`config.mk`:
```
export PLATFORM = asap7
export DESIGN_NAME = mem1_stage_t
export DESIGN_NICKNAME = d
export VERILOG_FILES = /design/src/rtl/mem1_pkg.sv /design/src/rtl/mem1_ldext_t.sv /design/src/rtl/mem1_stage_t.sv
export SDC_FILE = /design/constraint.sdc
export NUM_CORES = 1
export LEC_CHECK = 0
export ABC_AREA = 1
export ABC_CLOCK_PERIOD_IN_PS = 430
export BUFFER_PORTS_ARGS = -buffer_cell BUFx2_ASAP7_75t_R
export CAP_MARGIN = 10
export CORE_MARGIN = 1.2
export CORE_UTILIZATION = 45
export CORNER = TC
export CTS_CLUSTER_DIAMETER = 30
export CTS_CLUSTER_SIZE = 8
export DETAILED_ROUTE_END_ITERATION = 6
export GPL_ROUTABILITY_DRIVEN = 0
export HOLD_SLACK_MARGIN = 3.0
export PLACE_DENSITY = 0.75
export SKIP_LAST_GASP = 1
export SLEW_MARGIN = 40
export SYNTH_ARGS = -nofsm -noshare
export SYNTH_HDL_FRONTEND = slang
export SYNTH_HIERARCHICAL = 1
export SYNTH_MINIMUM_KEEP_SIZE = 0
export SYNTH_SLANG_ARGS = --single-unit
```
`constraint.sdc`:
```
# times in ps, capacitances in fF
create_clock -name CLK -period 430 [get_ports CLK]
set_clock_uncertainty 15 [all_clocks]
set_input_delay 0 -clock CLK [delete_from_list [all_inputs] [get_ports CLK]]
set_output_delay 0 -clock CLK [all_outputs]
set_load 0.5 [all_outputs]
```
`src/rtl/mem1_pkg.sv`:
```
// Shared definitions for the MEM1 pipeline stage: memop codes, FSM states,
// write-back select constants and small memop decode helpers.
package mem1_pkg;

    localparam int unsigned XLEN   = 32;
    localparam int unsigned BE_W   = 4;
    localparam int unsigned OP_W   = 4;
    localparam int unsigned RD_W   = 5;
    localparam int unsigned RFWT_W = 2;

    localparam logic [OP_W-1:0] MEMOP_NONE = 4'd0;
    localparam logic [OP_W-1:0] MEMOP_LB   = 4'd1;
    localparam logic [OP_W-1:0] MEMOP_LH   = 4'd2;
    localparam logic [OP_W-1:0] MEMOP_LW   = 4'd3;
    localparam logic [OP_W-1:0] MEMOP_LBU  = 4'd4;
    localparam logic [OP_W-1:0] MEMOP_LHU  = 4'd5;
    localparam logic [OP_W-1:0] MEMOP_SB   = 4'd6;
    localparam logic [OP_W-1:0] MEMOP_SH   = 4'd7;
    localparam logic [OP_W-1:0] MEMOP_SW   = 4'd8;

    localparam logic [RFWT_W-1:0] RFWT_ALU  = 2'd0;
    localparam logic [RFWT_W-1:0] RFWT_PC   = 2'd1;
    localparam logic [RFWT_W-1:0] RFWT_MEM  = 2'd2;
    localparam logic [RFWT_W-1:0] RFWT_ZERO = 2'd3;

    typedef enum logic [1:0] {
        ST_IDLE = 2'd0,
        ST_REQ  = 2'd1,
        ST_WAIT = 2'd2
    } state_e;

    // Codes 9-15 decode as neither load nor store, i.e. NONE.
    function automatic logic memop_is_load(input logic [OP_W-1:0] op);
        logic r;
        r = (op == MEMOP_LB) || (op == MEMOP_LH) || (op == MEMOP_LW) ||
            (op == MEMOP_LBU) || (op == MEMOP_LHU);
        return r;
    endfunction

    function automatic logic memop_is_store(input logic [OP_W-1:0] op);
        logic r;
        r = (op == MEMOP_SB) || (op == MEMOP_SH) || (op == MEMOP_SW);
        return r;
    endfunction

    function automatic logic memop_aligned(input logic [OP_W-1:0] op, input logic [1:0] a);
        logic r;
        r = 1'b1;
        if ((op == MEMOP_LH) || (op == MEMOP_LHU) || (op == MEMOP_SH)) begin
            r = ~a[0];
        end else if ((op == MEMOP_LW) || (op == MEMOP_SW)) begin
            r = (a == 2'b00);
        end
        return r;
    endfunction

endpackage

```
`src/rtl/mem1_ldext_t.sv`:
```
// Load data extraction: picks the byte/halfword lane from a bus word and
// sign- or zero-extends it according to the load type.
module mem1_ldext_t
    import mem1_pkg::*;
(
    input  logic [XLEN-1:0] rdata,
    input  logic [1:0]      addr,
    input  logic [OP_W-1:0] memop,
    output logic [XLEN-1:0] data
);

    logic [7:0]  w_byte;
    logic [15:0] w_half;

    always_comb begin
        w_byte = rdata[7:0];
        case (addr)
            2'd0:    w_byte = rdata[7:0];
            2'd1:    w_byte = rdata[15:8];
            2'd2:    w_byte = rdata[23:16];
            default: w_byte = rdata[31:24];
        endcase
        w_half = addr[1] ? rdata[31:16] : rdata[15:0];

        data = rdata;
        case (memop)
            MEMOP_LB:  data = {{24{w_byte[7]}}, w_byte};
            MEMOP_LBU: data = {24'd0, w_byte};
            MEMOP_LH:  data = {{16{w_half[15]}}, w_half};
            MEMOP_LHU: data = {16'd0, w_half};
            default:   data = rdata;
        endcase
    end

endmodule

```
`src/rtl/mem1_stage_t.sv`:
```
// MEM1 pipeline stage: issues data-bus requests for loads/stores, stalls EX
// until the access completes, and registers the results towards WB1.
module mem1_stage_t
    import mem1_pkg::*;
#(
    parameter bit MISALIGN_DROP = 1'b1
) (
    input  logic              CLK,
    input  logic              RST,
    input  logic              ex_valid,
    input  logic [XLEN-1:0]   ex_alu,
    input  logic [XLEN-1:0]   ex_pc,
    input  logic [XLEN-1:0]   ex_stdat,
    input  logic [RD_W-1:0]   ex_rd,
    input  logic [RFWT_W-1:0] ex_rfwt_sel,
    input  logic              ex_wten,
    input  logic [OP_W-1:0]   ex_memop,
    output logic              dm_req,
    output logic              dm_we,
    output logic [XLEN-1:0]   dm_addr,
    output logic [XLEN-1:0]   dm_wdata,
    output logic [BE_W-1:0]   dm_be,
    input  logic              dm_gnt,
    input  logic              dm_rvalid,
    input  logic [XLEN-1:0]   dm_rdata,
    output logic              mem_stall,
    output logic              wb1_valid,
    output logic              wb1_wten,
    output logic [XLEN-1:0]   wb1_alu,
    output logic [XLEN-1:0]   wb1_memdat,
    output logic [XLEN-1:0]   wb1_pc,
    output logic [RD_W-1:0]   wb1_rd,
    output logic [RFWT_W-1:0] wb1_rfwt_sel,
    output logic              mem_misalign
);

    state_e r_state;
    state_e w_state_nxt;

    logic              w_is_load;
    logic              w_is_store;
    logic              w_is_mem;
    logic              w_drop;
    logic              w_access;
    logic              w_complete;
    logic              w_complete_drop;
    logic [BE_W-1:0]   w_be;
    logic [XLEN-1:0]   w_wdata;
    logic [XLEN-1:0]   w_addr;
    logic [XLEN-1:0]   w_ldata;
    logic [XLEN-1:0]   w_memdat;

    logic              r_we;
    logic [XLEN-1:0]   r_addr;
    logic [XLEN-1:0]   r_wdata;
    logic [BE_W-1:0]   r_be;
    logic [OP_W-1:0]   r_memop;
    logic [1:0]        r_lane;

    // Decode of the instruction presented by EX.
    always_comb begin
        w_is_load  = memop_is_load(ex_memop);
        w_is_store = memop_is_store(ex_memop);
        w_is_mem   = w_is_load | w_is_store;
        w_drop     = w_is_mem & ~memop_aligned(ex_memop, ex_alu[1:0]) & MISALIGN_DROP;
        w_access   = ex_valid & w_is_mem & ~w_drop;
        w_addr     = {ex_alu[31:2], 2'b00};

        w_be    = 4'hF;
        w_wdata = ex_stdat;
        case (ex_memop)
            MEMOP_SB: begin
                w_be    = 4'b0001 << ex_alu[1:0];
                w_wdata = {4{ex_stdat[7:0]}};
            end
            MEMOP_SH: begin
                w_be    = ex_alu[1] ? 4'b1100 : 4'b0011;
                w_wdata = {2{ex_stdat[15:0]}};
            end
            default: begin
                w_be    = 4'hF;
                w_wdata = ex_stdat;
            end
        endcase
    end

    // Lane/type are taken from the latched request so WAIT never depends on EX.
    mem1_ldext_t u_ldext (
        .rdata (dm_rdata),
        .addr  (r_lane),
        .memop (r_memop),
        .data  (w_ldata)
    );

    always_ff @(posedge CLK) begin
        if (RST) begin
            r_state <= ST_IDLE;
        end else begin
            r_state <= w_state_nxt;
        end
    end

    // Next state, bus outputs, completion and stall.
    always_comb begin
        w_state_nxt     = r_state;
        dm_req          = 1'b0;
        dm_we           = r_we;
        dm_addr         = r_addr;
        dm_wdata        = r_wdata;
        dm_be           = r_be;
        w_complete      = 1'b0;
        w_complete_drop = 1'b0;
        w_memdat        = '0;

        case (r_state)
            ST_IDLE: begin
                dm_we    = w_is_store;
                dm_addr  = w_addr;
                dm_wdata = w_wdata;
                dm_be    = w_be;
                if (w_access) begin
                    dm_req = 1'b1;
                    if (!dm_gnt) begin
                        w_state_nxt = ST_REQ;
                    end else if (w_is_store) begin
                        w_complete = 1'b1;
                    end else begin
                        w_state_nxt = ST_WAIT;
                    end
                end else if (ex_valid) begin
                    w_complete      = 1'b1;
                    w_complete_drop = w_drop;
                end
            end
            ST_REQ: begin
                dm_req = 1'b1;
                if (dm_gnt) begin
                    if (r_we) begin
                        w_complete  = 1'b1;
                        w_state_nxt = ST_IDLE;
                    end else begin
                        w_state_nxt = ST_WAIT;
                    end
                end
            end
            ST_WAIT: begin
                if (dm_rvalid) begin
                    w_complete  = 1'b1;
                    w_memdat    = w_ldata;
                    w_state_nxt = ST_IDLE;
                end
            end
            default: begin
                w_state_nxt = ST_IDLE;
            end
        endcase

        mem_stall = ((r_state != ST_IDLE) | (ex_valid & w_is_mem)) & ~w_complete;

        if (RST) begin
            dm_req = 1'b0;
        end
    end

    // Request latch: refreshed every IDLE cycle, frozen while REQ/WAIT run.
    always_ff @(posedge CLK) begin
        if (RST) begin
            r_we    <= 1'b0;
            r_addr  <= '0;
            r_wdata <= '0;
            r_be    <= '0;
            r_memop <= MEMOP_NONE;
            r_lane  <= 2'd0;
        end else if (r_state == ST_IDLE) begin
            r_we    <= w_is_store;
            r_addr  <= w_addr;
            r_wdata <= w_wdata;
            r_be    <= w_be;
            r_memop <= ex_memop;
            r_lane  <= ex_alu[1:0];
        end
    end

    // WB1 registers: full load on completion, bubble otherwise.
    always_ff @(posedge CLK) begin
        if (RST) begin
            wb1_valid    <= 1'b0;
            wb1_wten     <= 1'b0;
            wb1_alu      <= '0;
            wb1_memdat   <= '0;
            wb1_pc       <= '0;
            wb1_rd       <= '0;
            wb1_rfwt_sel <= '0;
            mem_misalign <= 1'b0;
        end else if (w_complete) begin
            wb1_valid    <= 1'b1;
            wb1_wten     <= ex_wten & ~w_complete_drop;
            wb1_alu      <= ex_alu;
            wb1_memdat   <= w_memdat;
            wb1_pc       <= ex_pc;
            wb1_rd       <= ex_rd;
            wb1_rfwt_sel <= ex_rfwt_sel;
            mem_misalign <= w_complete_drop;
        end else begin
            wb1_valid    <= 1'b0;
            wb1_wten     <= 1'b0;
            mem_misalign <= 1'b0;
        end
    end

endmodule

```
# Yosys cells after proc, flatten, opt, wreduce, memory -nomap -nowiden
# Index checks and enable logic that the tools add are counted.
dict set report word_totals {
  reg_bits 183
  latch_bits 0
  ramBits 0
  rom_bits 0
  input_bits 145
  out_inout_bits 177
  wordCells 99
  n_memories 0
}
dict set report classes {
  addsub 0
  n_mul 0
  div 0
  order_cmp 0
  eq_ne 20
  n_shift 1
  muxes 36
  bitwise 12
  reduce_logical 15
}
# op count
set op_table {}
lappend op_table {{$mux 32} 4}
lappend op_table {{$pmux 32 s4} 1}
lappend op_table {{$pmux 32 s2} 1}
lappend op_table {{$eq 4x3->1 const B} 6}
lappend op_table {{$pmux 8 s3} 1}
lappend op_table {{$mux 1} 16}
lappend op_table {{$mux 16} 1}
lappend op_table {{$eq 4x2->1 const B} 3}
lappend op_table {{$mux 2} 6}
lappend op_table {{$logic_or 1x1->1} 9}
lappend op_table {{$eq 4x1->1 const B} 2}
lappend op_table {{$mux 4} 2}
lappend op_table {{$pmux 4 s2} 1}
lappend op_table {{$logic_not 2->1} 3}
lappend op_table {{$ne 2x2->1 const B} 3}
lappend op_table {{$pmux 2 s3} 1}
lappend op_table {{$and 1x1->1} 5}
lappend op_table {{$not 1->1} 5}
lappend op_table {{$eq 2x1->1 const B} 2}
lappend op_table {{$eq 2x2->1 const B} 2}
lappend op_table {{$eq 4x4->1 const B} 1}
lappend op_table {{$reduce_and 4->1} 1}
lappend op_table {{$shl 1x2->4 const A} 1}
lappend op_table {{$ne 3x3->1 const B} 1}
lappend op_table {{5 further kinds} 6}

# Depth between registers and ports, before layout
# Gate-level depths: netlist of run 1.
dict set report logic_depth {
  word_depth 13
  ltp_mapped 12
  depth_no_buf 10
}

# Hierarchy
# Netlist of run 1, hierarchy kept.
# mod n_inst cells_each area_per_inst_um2 seq_area_each_um2
set modules_own_cells {}
lappend modules_own_cells {mem1_stage_t 1 1032 137.037 53.363}
lappend modules_own_cells {mem1_ldext_t 1 199 19.566 0.000}

# Worst setup path after synthesis of run 1
# OpenSTA, ideal clock, no wires.
dict set report synth_path {
  path_kind {flip-flop to flip-flop}
  startpoint {reg r_lane[1]}
  endpoint {reg wb1_memdat[16]}
  setup_time_ps 21.5
  arrival_ps 293.5
  required_ps 393.5
  setup_slack_ps 100.0
  path_stages_with_launch 11
  path_buffers 2
  period_less_slack_ps 330.0
  cell_sequence {DFFHQNx1 > INVx1 > BUFx6f > XOR2x2 > OAI21x1 > NAND2x2 > AOI21x1 > BUFx12f > NAND2x2 > NAND2x1 > AOI21x1}
}
dict set report synth_via {
  elab_chain_cells 5
}
# element line
set synth_rtl {}
lappend synth_rtl {{start: declaration} mem1_stage_t.sv:58} ;# logic [1:0] r_lane;
lappend synth_rtl {{start signal: assignment} mem1_stage_t.sv:180} ;# r_lane <= ex_alu[1:0];
lappend synth_rtl {{$eq 2x2->1 (tied with other cells)} mem1_ldext_t.sv:17} ;# case (addr)
lappend synth_rtl {{$pmux 8 s3} mem1_ldext_t.sv:17}
lappend synth_rtl {{$pmux 32 s4 *} mem1_ldext_t.sv:26} ;# case (memop)
lappend synth_rtl {{net w_ldata[16]} mem1_stage_t.sv:50} ;# logic [XLEN-1:0] w_ldata;
lappend synth_rtl {{$mux 32 *} mem1_stage_t.sv:147} ;# if (dm_rvalid) begin
lappend synth_rtl {{$mux 32 *} mem1_stage_t.sv:115} ;# case (r_state)
lappend synth_rtl {{end signal: assignment} mem1_stage_t.sv:199} ;# wb1_memdat <= w_memdat;
lappend synth_rtl {{end: declaration} mem1_stage_t.sv:30} ;# output logic [XLEN-1:0] wb1_memdat,
# Mark *: on every way through the listed nets, which the timed path passes. The rest lies on a longest branch.
# A chain may end at the register's enable or synchronous reset.

# Worst setup path after layout of run 1
dict set report layout_path {
  startpoint {reg r_state[0]}
  endpoint {out dm_addr[21]}
}
dict set report layout_via {
  elab_chain_cells 2
}
# element line
set layout_rtl {}
lappend layout_rtl {{start: declaration} mem1_stage_t.sv:37} ;# state_e r_state;
lappend layout_rtl {{start signal: assignment} mem1_stage_t.sv:99} ;# r_state <= w_state_nxt;
lappend layout_rtl {{$logic_not 2->1} mem1_stage_t.sv:115}
lappend layout_rtl {{$mux 32} mem1_stage_t.sv:115}
lappend layout_rtl {{end: declaration} mem1_stage_t.sv:20} ;# output logic [XLEN-1:0] dm_addr,
# Every way passes these cells.

==> results by group, run 1 <==
Drt
  – Post-DRT Antenna Nets: 0
  – M2 WL: between 1500 and 2000 um
  – Routed wl M4: 749 um
  – Vias: 15,786
  – Total Routed Length: approximately 5200 um
  – M3 wire length: 2680 um
  – Wire length per cell: about 2.2 um
  – Via/cell ratio: around 6.6
  – First-pass iteration count of the detailed router: 6
  – DRC errors left: 0
  – Drt first-iter violations: approximately 300

Global route
  – GR Util M3: approximately 23%
  – Gr busiest metal: M2
  – M2 usage: about a quarter
  – Largest net degree at the start of global routing: 105
  – First-pass GRT wire length: around 6600 um
  – Vias in the first global route: around 13,000
  – Global route overflow: 0
  – Total GRT Usage: a little under an eighth
  – GR Util M4: 5.96%

STA
  – Max frequency: ~2400 MHz
  – RSZ-0062 raised after global routing: yes
  – Final hold vios: 18
  – Rel. slew slack: between 40% and 50%
  – Final setup fails: 0
  – Tmin final: ~420 ps
  – Worst slew pin tran: around 190 ps
  – Tcrit/Tclk final: a little over nine tenths
  – Final Max Slew Viols: 0
  – Worst Hold Slack: -18.6 ps

Worst setup path
  – CP Max Fanout: 56
  – Worst path required time: a little over 400 ps
  – Worst setup SP type: flip-flop
  – Crit-path cells: NAND2x1, INVx4, BUFx10, NOR2x1, AO21x1, BUFx2
  – Crit Path Class: flip-flop to output pin
  – Slowest-stage cell, CP: DFFHQNx1
  – Arr. time, crit path: roughly 400 ps
  – Crit end category: output pin
  – Max stage delay on crit path: between 70 and 80 ps

Final layout
  – Final Cell Area: 241 um2
  – Final-stage net count: approximately 2,400
  – Multi-input combinational cell area: around 88 um2
  – Antenna diodes: 0
  – Fillers: 1,420
  – Area Growth Syn to Fin: 53.7%
  – Layout cell share with drive strength beyond 1: around 56%
  – Sequential Area: 53.4 um2
  – Final core occ: 70.6%

Clocking
  – TritonCTS clock tree: done
  – CTS buffer count: 17
  – Clock transition at path regs: approximately 20 ps
  – Root Driver: BUFx4
  – Worst-Skew Late Latency: 89 ps
  – Clock H-tree levels: 4
  – CTS max path bufs: 2
  – Clock sink total: ~180
  – Setup Fix Bufs, Post-CTS: 0

Floorplan
  – I/O pins: ~320
  – Die Area: 443 um2
  – Total core area: around 340 um2
  – DIE HEIGHT: between 20 and 25 um
  – FP Rows: ~70
  – Die width: about 21 um
  – Initial Util: 45.9%

Status
  – Status: finished with violations
  – Failing checks: negative hold slack

Synth
  – Post-synthesis adder-cell area fraction: 0%
  – Netlist cell types: 27
  – Avg Inst Size Synth: 0.127 um2
  – Post-synthesis compound-gate area fraction: ~26%
  – Syn Nets: 1,376
  – #FFs+latches synth: between 150 and 200
  – XOR/XNOR share of the synthesized area: less than 1%
  – Synth Cell Area: 157 um2
  – Sequential-to-total area share from yosys stat: 34.1%
  – Largest family of logic cells by synthesized area: simple AND/OR/NAND/NOR gates
  – Syn Inst Count: 1,231
  – Ys Warns: 33
  – Simple-Gate Fraction of Synth Area: between 30% and 40%

Power and ir drop
  – Leak: ~0.22 uW
  – Net Sw Frac: a little over a third
  – Comb power frac: 40.0%
  – NetSw: about 600 uW
  – Maximum vdd drop: 3.54 mV
  – Sequential power share: 33.8%
  – Internal: around 1100 uW
  – Clock share of power: roughly a quarter
  – Power, Total: between 1500 and 2000 uW
  – Pwr per Cell Area: 7170 nW/um2

Place
  – IO Port Bufs: 321
  – Post-DP HPWL: 2780 um
  – Placement Cell Area: 179 um2

Min path
  – Worst Hold Class: input port to flip-flop

Flow run
  – Max-cap violation count: 0
[sequential cells by signal, summed over array words and instances (netlist names)]
register      count
r_be              4
wb1_pc           32
wb1_alu          32
r_state           2
wb1_wten          1
r_addr           32
r_we              1
wb1_rd            5
r_memop           4
wb1_valid         1
mem_misalign      1
r_wdata          32
wb1_rfwt_sel      2
wb1_memdat       32
r_lane            2
[synthesized netlist by cell type]
| library cell | count | area, um2 |
|---|---|---|
| NAND2x1 | 143 | 12.5 |
| AND2x2 | 89 | 7.79 |
| INVx4 | 1 | 0.0875 |
| INVx1 | 140 | 6.12 |
| AND3x1 | 4 | 0.350 |
| BUFx4f | 1 | 0.117 |
| OR4x1 | 1 | 0.102 |
| BUFx3 | 19 | 1.66 |
| NOR2x1 | 89 | 7.79 |
| NAND3x1 | 104 | 16.7 |
| AND3x4 | 1 | 0.204 |
| BUFx12f | 7 | 1.84 |
| XNOR2x2 | 1 | 0.160 |
| BUFx6f | 2 | 0.292 |
| OAI21x1 | 91 | 10.6 |
| XOR2x2 | 1 | 0.160 |
| AO21x1 | 65 | 5.69 |
| INVx3 | 1 | 0.0729 |
| BUFx2 | 65 | 4.74 |
| AOI22x1 | 13 | 1.90 |
| INVx2 | 4 | 0.233 |
| NAND2x2 | 14 | 2.04 |
| AOI21x1 | 153 | 17.8 |
| OA21x2 | 30 | 3.06 |
| AO22x1 | 8 | 1.05 |
| DFFHQNx1 | 183 | 53.4 |
| NOR2x2 | 1 | 0.146 |
[per-layer routing]
metal | vias up | part of all wire [%]
M1 | 5976 | -
M2 | 8250 | 31
M3 | 1340 | 51
M4 | 216 | 14
M5 | 4 | 3.6
M6 | 0 | 0.038
M7 | - | 0
[placed cells by master, fill, tap and decap left out, types with 4 or more instances in the layout]
cell      instances
BUFx2          1052
DFFHQNx1        183
AOI21x1         153
NAND2x1         143
INVx1           137
NAND3x1         104
OAI21x1          91
AND2x2           89
NOR2x1           88
AO21x1           65
OA21x2           30
BUFx10           19
BUFx3            17
NAND2x2          14
AOI22x1          13
AO22x1            8
BUFx6f            8
INVx2             5
AND3x1            4
BUFx24            4
[layout make-up]
class,count,area share [%]
multi-input combinational,808,36.6
timing repair buffer,1085,33.9
sequential,183,22.2
inverter,146,2.74
tap,136,1.65
clock buffer,19,1.63
clock inverter,13,1.26
[cells by family after synthesis]
family | count (synthesis)
AO/OA/AOI/OAI | 360
XOR/XNOR | 2
buffers and inverters | 240
flip-flops | 183
AND/OR/NAND/NOR | 446
[repair_timing]
action | CTS | global route
hold buffers | 332 | 400
setup endpoints to repair | 0 | 12
gates resized for setup | 0 | 6
endpoints found under the hold margin | 182 | 165
[path summary, 6_finish.rpt]
path | start | endpoint | slack (ps) | cells past startpoint
setup / recovery | r_state[0] | dm_addr[21] | 7 | 6
hold / removal | ex_pc[21] | wb1_pc[21] | -19 | 7
setup reg to reg | r_memop[0] | wb1_memdat[2] | 17 | 14
hold reg to reg | r_addr[0] | r_addr[0] | 45 | 2
[power by group through the flow]
stage	combinational [uW]	clock (uW)	sequential, uW
2_1_floorplan	372	0	600
3_3_place_gp	480	0	601
3_5_place_dp	482	0	602
4_1_cts	553	453	583
5_1_grt	716	470	585
6_report	690	453	584
[per-stage QoR]
step | cells | setup slack [ps] | setup TNS [ps]
finish | 2390 | 7.24 | 0
global route | 2390 | -3.81 | -10.1
CTS | 1987 | 14.2 | 0
detailed placement | 1623 | 73.9 | 0
global placement | 1623 | 79.0 | 0
floorplan | 1231 | 100 | 0
[critical path: cells and delay by family (launching register included)]
| kind | cells | cell delay [ps] |
|---|---|---|
| AO/OA/AOI/OAI | 1 | 30 |
| buffers and inverters | 3 | 117 |
| flip-flops | 1 | 76 |
| AND/OR/NAND/NOR | 2 | 63 |
No activity file was read; power rests on OpenSTA's default activity.
==> run 2, diff against run 1 <==
--- a/config.mk
+++ b/config.mk
@@ -10,14 +10,14 @@
 export BUFFER_PORTS_ARGS = -buffer_cell BUFx2_ASAP7_75t_R
 export CAP_MARGIN = 10
 export CORE_MARGIN = 1.2
-export CORE_UTILIZATION = 45
+export CORE_UTILIZATION = 55
 export CORNER = TC
 export CTS_CLUSTER_DIAMETER = 30
 export CTS_CLUSTER_SIZE = 8
 export DETAILED_ROUTE_END_ITERATION = 6
 export GPL_ROUTABILITY_DRIVEN = 0
 export HOLD_SLACK_MARGIN = 3.0
-export PLACE_DENSITY = 0.75
+export PLACE_DENSITY = 0.87
 export SKIP_LAST_GASP = 1
 export SLEW_MARGIN = 40
 export SYNTH_ARGS = -nofsm -noshare
==> run 2 against run 1 <==
  * The run ends with negative hold slack, negative setup slack unresolved
  * Combinational power increased by 3%
  * Fmax decreased by 2.6%
  * Worst hold slack improved by 3.0 ps
  * Sequential share of layout area decreased by 0.084 points
  * Clock power increased by 8.2%
  * Sequential power about the same
  * First-iteration DRC count increased by 4.7%
  * Cell count decreased by 0.67%
  * Largest cell class unchanged
==> results by group, run 2 (synthesized netlist as in run 1, its figures left out) <==
Status
  – Status: finished with violations
  – Failing checks: negative hold slack, negative setup slack

Global route
  – Vias in the first global route: 12,780
  – Largest net degree at the start of global routing: 72
  – Global route overflow: 0
  – Total GRT Usage: 14.0%
  – First-pass GRT wire length: roughly 6700 um

Place
  – Post-DP HPWL: 2680 um
  – Dpl ws: around 63 ps
  – IO Port Bufs: between 300 and 400

Clocking
  – CTS buffer count: 17
  – Clock transition at path regs: 21 ps
  – Clock sink total: ~180
  – Root Driver: BUFx4
  – Worst-Skew Late Latency: between 80 and 90 ps
  – CTS max path bufs: 2
  – Clock H-tree levels: 4
  – TritonCTS clock tree: done

Floorplan
  – FP Rows: 61
  – Initial Util: 56.6%
  – Die Area: approximately 370 um2
  – I/O pins: roughly 320
  – DIE HEIGHT: around 19 um
  – Die width: 19.3 um
  – Total core area: 277 um2

STA
  – Worst Hold Slack: -15.6 ps
  – Max frequency: between 2000 and 2500 MHz
  – Post-route setup slack: -3.97 ps
  – Tmin final: around 430 ps
  – Rel. slew slack: about a quarter
  – Worst slew pin tran: around 230 ps
  – Final setup fails: 1
  – Setup TNS: -3.97 ps
  – Final Max Slew Viols: 0
  – Final hold vios: 13
  – Tcrit/Tclk final: 101%

Worst setup path
  – Crit Path Class: flip-flop to output pin
  – Crit end category: output pin
  – CP Max Fanout: 46
  – Worst setup SP type: flip-flop
  – Arr. time, crit path: about 420 ps
  – Worst path required time: roughly 420 ps

Final layout
  – Area Growth Syn to Fin: 54.3%
  – Leading cell type in the layout, fill and taps excluded: BUFx2
  – Layout cell share with drive strength beyond 1: between 50 and 60%
  – Final core occ: a little under 90%
  – Commonest cells after routing, fill and taps aside: BUFx2 (1,049), DFFHQNx1 (182), AOI21x1 (153)
  – Final-stage net count: approximately 2,400
  – Antenna diodes: 0

Flow run
  – Max-cap violation count: 0

Drt
  – Vias: between 15,000 and 20,000
  – Drt first-iter violations: roughly 310
  – Via/cell ratio: approximately 7.1
  – Wire length per cell: 2.57 um
  – DRC errors left: 0
  – Post-DRT Antenna Nets: 0
  – Total Routed Length: 6110 um
  – First-pass iteration count of the detailed router: 6

Min path
  – Worst Hold Class: input port to flip-flop

Power and ir drop
  – Maximum vdd drop: about 3.7 mV
  – Leak: 0.222 uW
  – Pwr per Cell Area: 7380 nW/um2
==> run 2: changes by cell type in the layout (fill, tap and decap cells not counted), sizes merged <==
cell and delta:
INV -3, CKINVDC +5, BUF -4
==> run 2: metal layers <==
layer | track usage, % | vias up | routed length (um)
M7 | 0 | - | 0
M1 | - | 5972 | -
M5 | 4.15 | 4 | 402
M6 | 0 | 0 | 2
M4 | 6.46 | 345 | 865
M2 | 28.7 | 8790 | 1650
M3 | 29.0 | 1763 | 3180
==> run 2: area by class of cell <==
type                       count  area [um2]
tap                          122        3.56
clock buffer                  17        3.37
multi-input combinational    808        88.1
inverter                     146        6.60
fill                         887        34.9
clock inverter                15        4.99
timing repair buffer        1083        81.7
sequential                   183        53.4
==> run 2: what timing repair did <==
action,CTS,global route
setup buffers,0,2
endpoints found under the setup margin,0,1
hold endpoints to repair,180,169
gates resized for setup,0,4
hold buffers,333,396
==> run 2: final timing paths <==
| kind | depth (start not counted) | end | startpoint | slack, ps |
|---|---|---|---|---|
| hold reg to reg | 2 | r_addr[1] | r_addr[1] | 46 |
| hold / removal | 7 | wb1_pc[31] | ex_pc[31] | -16 |
| setup reg to reg | 12 | wb1_memdat[31] | r_lane[1] | 10 |
| setup / recovery | 7 | dm_wdata[18] | r_state[1] | -4 |
==> run 2: power breakdown <==
part           leakage (uW)  switching (uW)  internal [uW]
combinational         0.173             368            340
sequential           0.0411            19.6            565
clock               0.00875             285            205
total                 0.222             673           1110
==> run 2: critical path: stages, from the launching register on <==
cell and delay (ps):
DFFHQNx1 63, BUFx3 26, NAND2x1 28, BUFx3 78, AOI21x1 31, BUFx2 30
AOI22x1 20, BUFx2 28
==> run 2: per-stage QoR <==
step / power [uW] / instances / area (um2) / hold WS [ps]
global route: 1810 / 2374 / 242 / -17.5
finish: 1780 / 2374 / 242 / -15.6
CTS: 1610 / 1973 / 212 / -62.9
detailed placement: 1080 / 1608 / 179 / 7.09
global placement: 1080 / 1606 / 178 / 6.68
floorplan: 972 / 1231 / 157 / -12.1
==> run 3, diff against run 2 <==
--- a/config.mk
+++ b/config.mk
@@ -18,6 +18,7 @@
 export GPL_ROUTABILITY_DRIVEN = 0
 export HOLD_SLACK_MARGIN = 3.0
 export PLACE_DENSITY = 0.87
+export SKIP_CTS_REPAIR_TIMING = 1
 export SKIP_LAST_GASP = 1
 export SLEW_MARGIN = 40
 export SYNTH_ARGS = -nofsm -noshare
==> run 3 against run 2 <==
  * The flow finishes with violations (negative hold slack)
  * Die area is the same
  * Wire length decreased by 29%
  * Count of clock-buffer cells in the layout is the same
  * Sequential cell count did not move
  * Design area shrank 12%
  * Clock power is 2% lower
  * Critical endpoint is now dm_wdata[21]
  * Largest cell class unchanged
==> results by group, run 3 (synthesized netlist as in run 1, its figures left out) <==
Worst setup path
  – RR Startpoint: r_state[0]
  – Crit end category: output pin
  – Worst R2R Setup Slack: 36 ps
  – R2R cell count: 9
  – CP Max Fanout: 46
  – Worst R2R End: wb1_alu[18]
  – Worst path required time: roughly 420 ps
  – Worst setup SP type: flip-flop
  – Arr. time, crit path: ~400 ps
  – Crit Path Class: flip-flop to output pin

Drt
  – Post-DRT Antenna Nets: 0
  – DRC errors left: 0
  – First-pass iteration count of the detailed router: 6
  – Via/cell ratio: between 6 and 7
  – Drt first-iter violations: approximately 320
  – Wire length per cell: 2.18 um
  – Vias: ~13,000
  – Total Routed Length: between 4000 and 5000 um

Flow run
  – Max-cap violation count: 0

Floorplan
  – DIE HEIGHT: slightly below 20 um
  – Initial Util: roughly 57%
  – I/O pins: around 320
  – Total core area: between 200 and 300 um2
  – FP Rows: roughly 60
  – Die Area: about 370 um2
  – Die width: 19.3 um

Power and ir drop
  – Maximum vdd drop: approximately 3.2 mV
  – Net Sw Frac: about 37%
  – Clock share of power: between 20% and 30%
  – Power, Total: 1630 uW
  – Sequential power share: between 30 and 40%
  – NetSw: about 600 uW
  – Internal: roughly 1000 uW
  – Leak: 0.194 uW
  – Comb power frac: a little over a third
  – Pwr per Cell Area: approximately 7700 nW/um2

Clocking
  – Worst-Skew Late Latency: around 90 ps
  – Clock H-tree levels: 4
  – CTS max path bufs: 2
  – Clock transition at path regs: roughly 23 ps
  – Root Driver: BUFx4
  – Clock sink total: between 150 and 200
  – TritonCTS clock tree: done
  – CTS buffer count: 17

Global route
  – First-pass GRT wire length: roughly 5500 um
  – Vias in the first global route: between 10,000 and 15,000
  – Gr busiest metal: M2
  – Total GRT Usage: a little under an eighth
  – GR Util M3: about a fifth
  – GR Util M4: under 10%
  – Largest net degree at the start of global routing: about 70
  – M2 usage: a little over a quarter
  – Global route overflow: 0

Final layout
  – Area Growth Syn to Fin: 36.0%
  – Commonest cells after routing, fill and taps aside: BUFx2 (654), DFFHQNx1 (182), AOI21x1 (153)
  – Leading cell type in the layout, fill and taps excluded: BUFx2
  – Final-stage net count: 1,990
  – Layout cell share with drive strength beyond 1: 46.8%
  – Layout Cells excl Fill: 1,980
  – Antenna diodes: 0

STA
  – Final hold vios: about 160
  – Final setup fails: 0
  – Setup TNS: 0 ps
  – Tcrit/Tclk final: ~97%
  – Rel. slew slack: 39.5%
  – RSZ-0062 raised after global routing: no
  – Tmin final: between 400 and 500 ps
  – Max frequency: between 2000 and 2500 MHz
  – Final Max Slew Viols: 0
  – Worst slew pin tran: between 150 and 200 ps
  – Worst Hold Slack: -65.0 ps

Place
  – Post-DP HPWL: about 2700 um
  – IO Port Bufs: 321
  – Placed insts: approximately 1,600

Min path
  – Hold Path Stages: 4
  – Worst Hold Class: input port to flip-flop
  – Hold Crit Start: ex_stdat[19]
  – Worst Hold Path EP: r_wdata[19]

Status
  – Failing checks: negative hold slack
  – Status: finished with violations
## run 3: changes by cell type in the layout (fill, tap and decap cells not counted)
cell / delta
BUFx2: -395
BUFx3: +1
## run 3: power by group through the flow
stage	sequential, uW	clock [uW]	combinational [uW]
after floorplan	600	0	372
after global placement	601	0	476
after detailed placement	602	0	482
after CTS	582	476	485
after global routing	584	493	593
final	582	479	568
## run 3: cell type report
class / instances / area [um2]
tap: 122 / 3.56
clock buffer: 17 / 3.37
multi-input combinational: 808 / 88.1
sequential: 183 / 53.4
fill: 1154 / 63.6
timing repair buffer: 689 / 53.0
inverter: 146 / 6.60
clock inverter: 15 / 4.99
## run 3: worst max-delay path, stage by stage (launching register included)
cell and delay, ps:
DFFHQNx1 62, BUFx3 26, NAND2x1 27, BUFx3 79, AOI21x1 26, BUFx2 28
AOI22x1 16, BUFx2 27
## run 3: how the worst max path moves through the flow
stage                           from             end  slack [ps]  cells past startpoint
final                     r_state[1]    dm_wdata[21]          15                      7
after detailed placement   r_lane[1]  wb1_memdat[22]          63                     10
after floorplan            r_lane[1]  wb1_memdat[16]         100                     10
after CTS                 r_state[1]       mem_stall           3                      8
after global routing      r_state[1]       mem_stall           7                      7
after global placement    r_state[1]       wb1_valid          64                      8
## run 3: through the flow
step	util, %	area, um2	worst slack, ps	hold WS [ps]
floorplan	-	157	100	-12.1
global placement	64.4	178	64.0	6.68
detailed placement	64.7	179	62.8	7.09
CTS	67.7	187	2.96	-88.3
global route	77.0	213	7.48	-66.4
finish	77.0	213	15.0	-65.0
## run 3: routing by layer
layer  share of wire [%]  vias to the layer above  wire, um
M1                     -                     5184         -
M2                    31                     7046      1340
M3                    49                     1071      2130
M4                    15                      185       653
M5                   4.7                        0       202
M6                     0                        0         0
M7                     0                        -         0
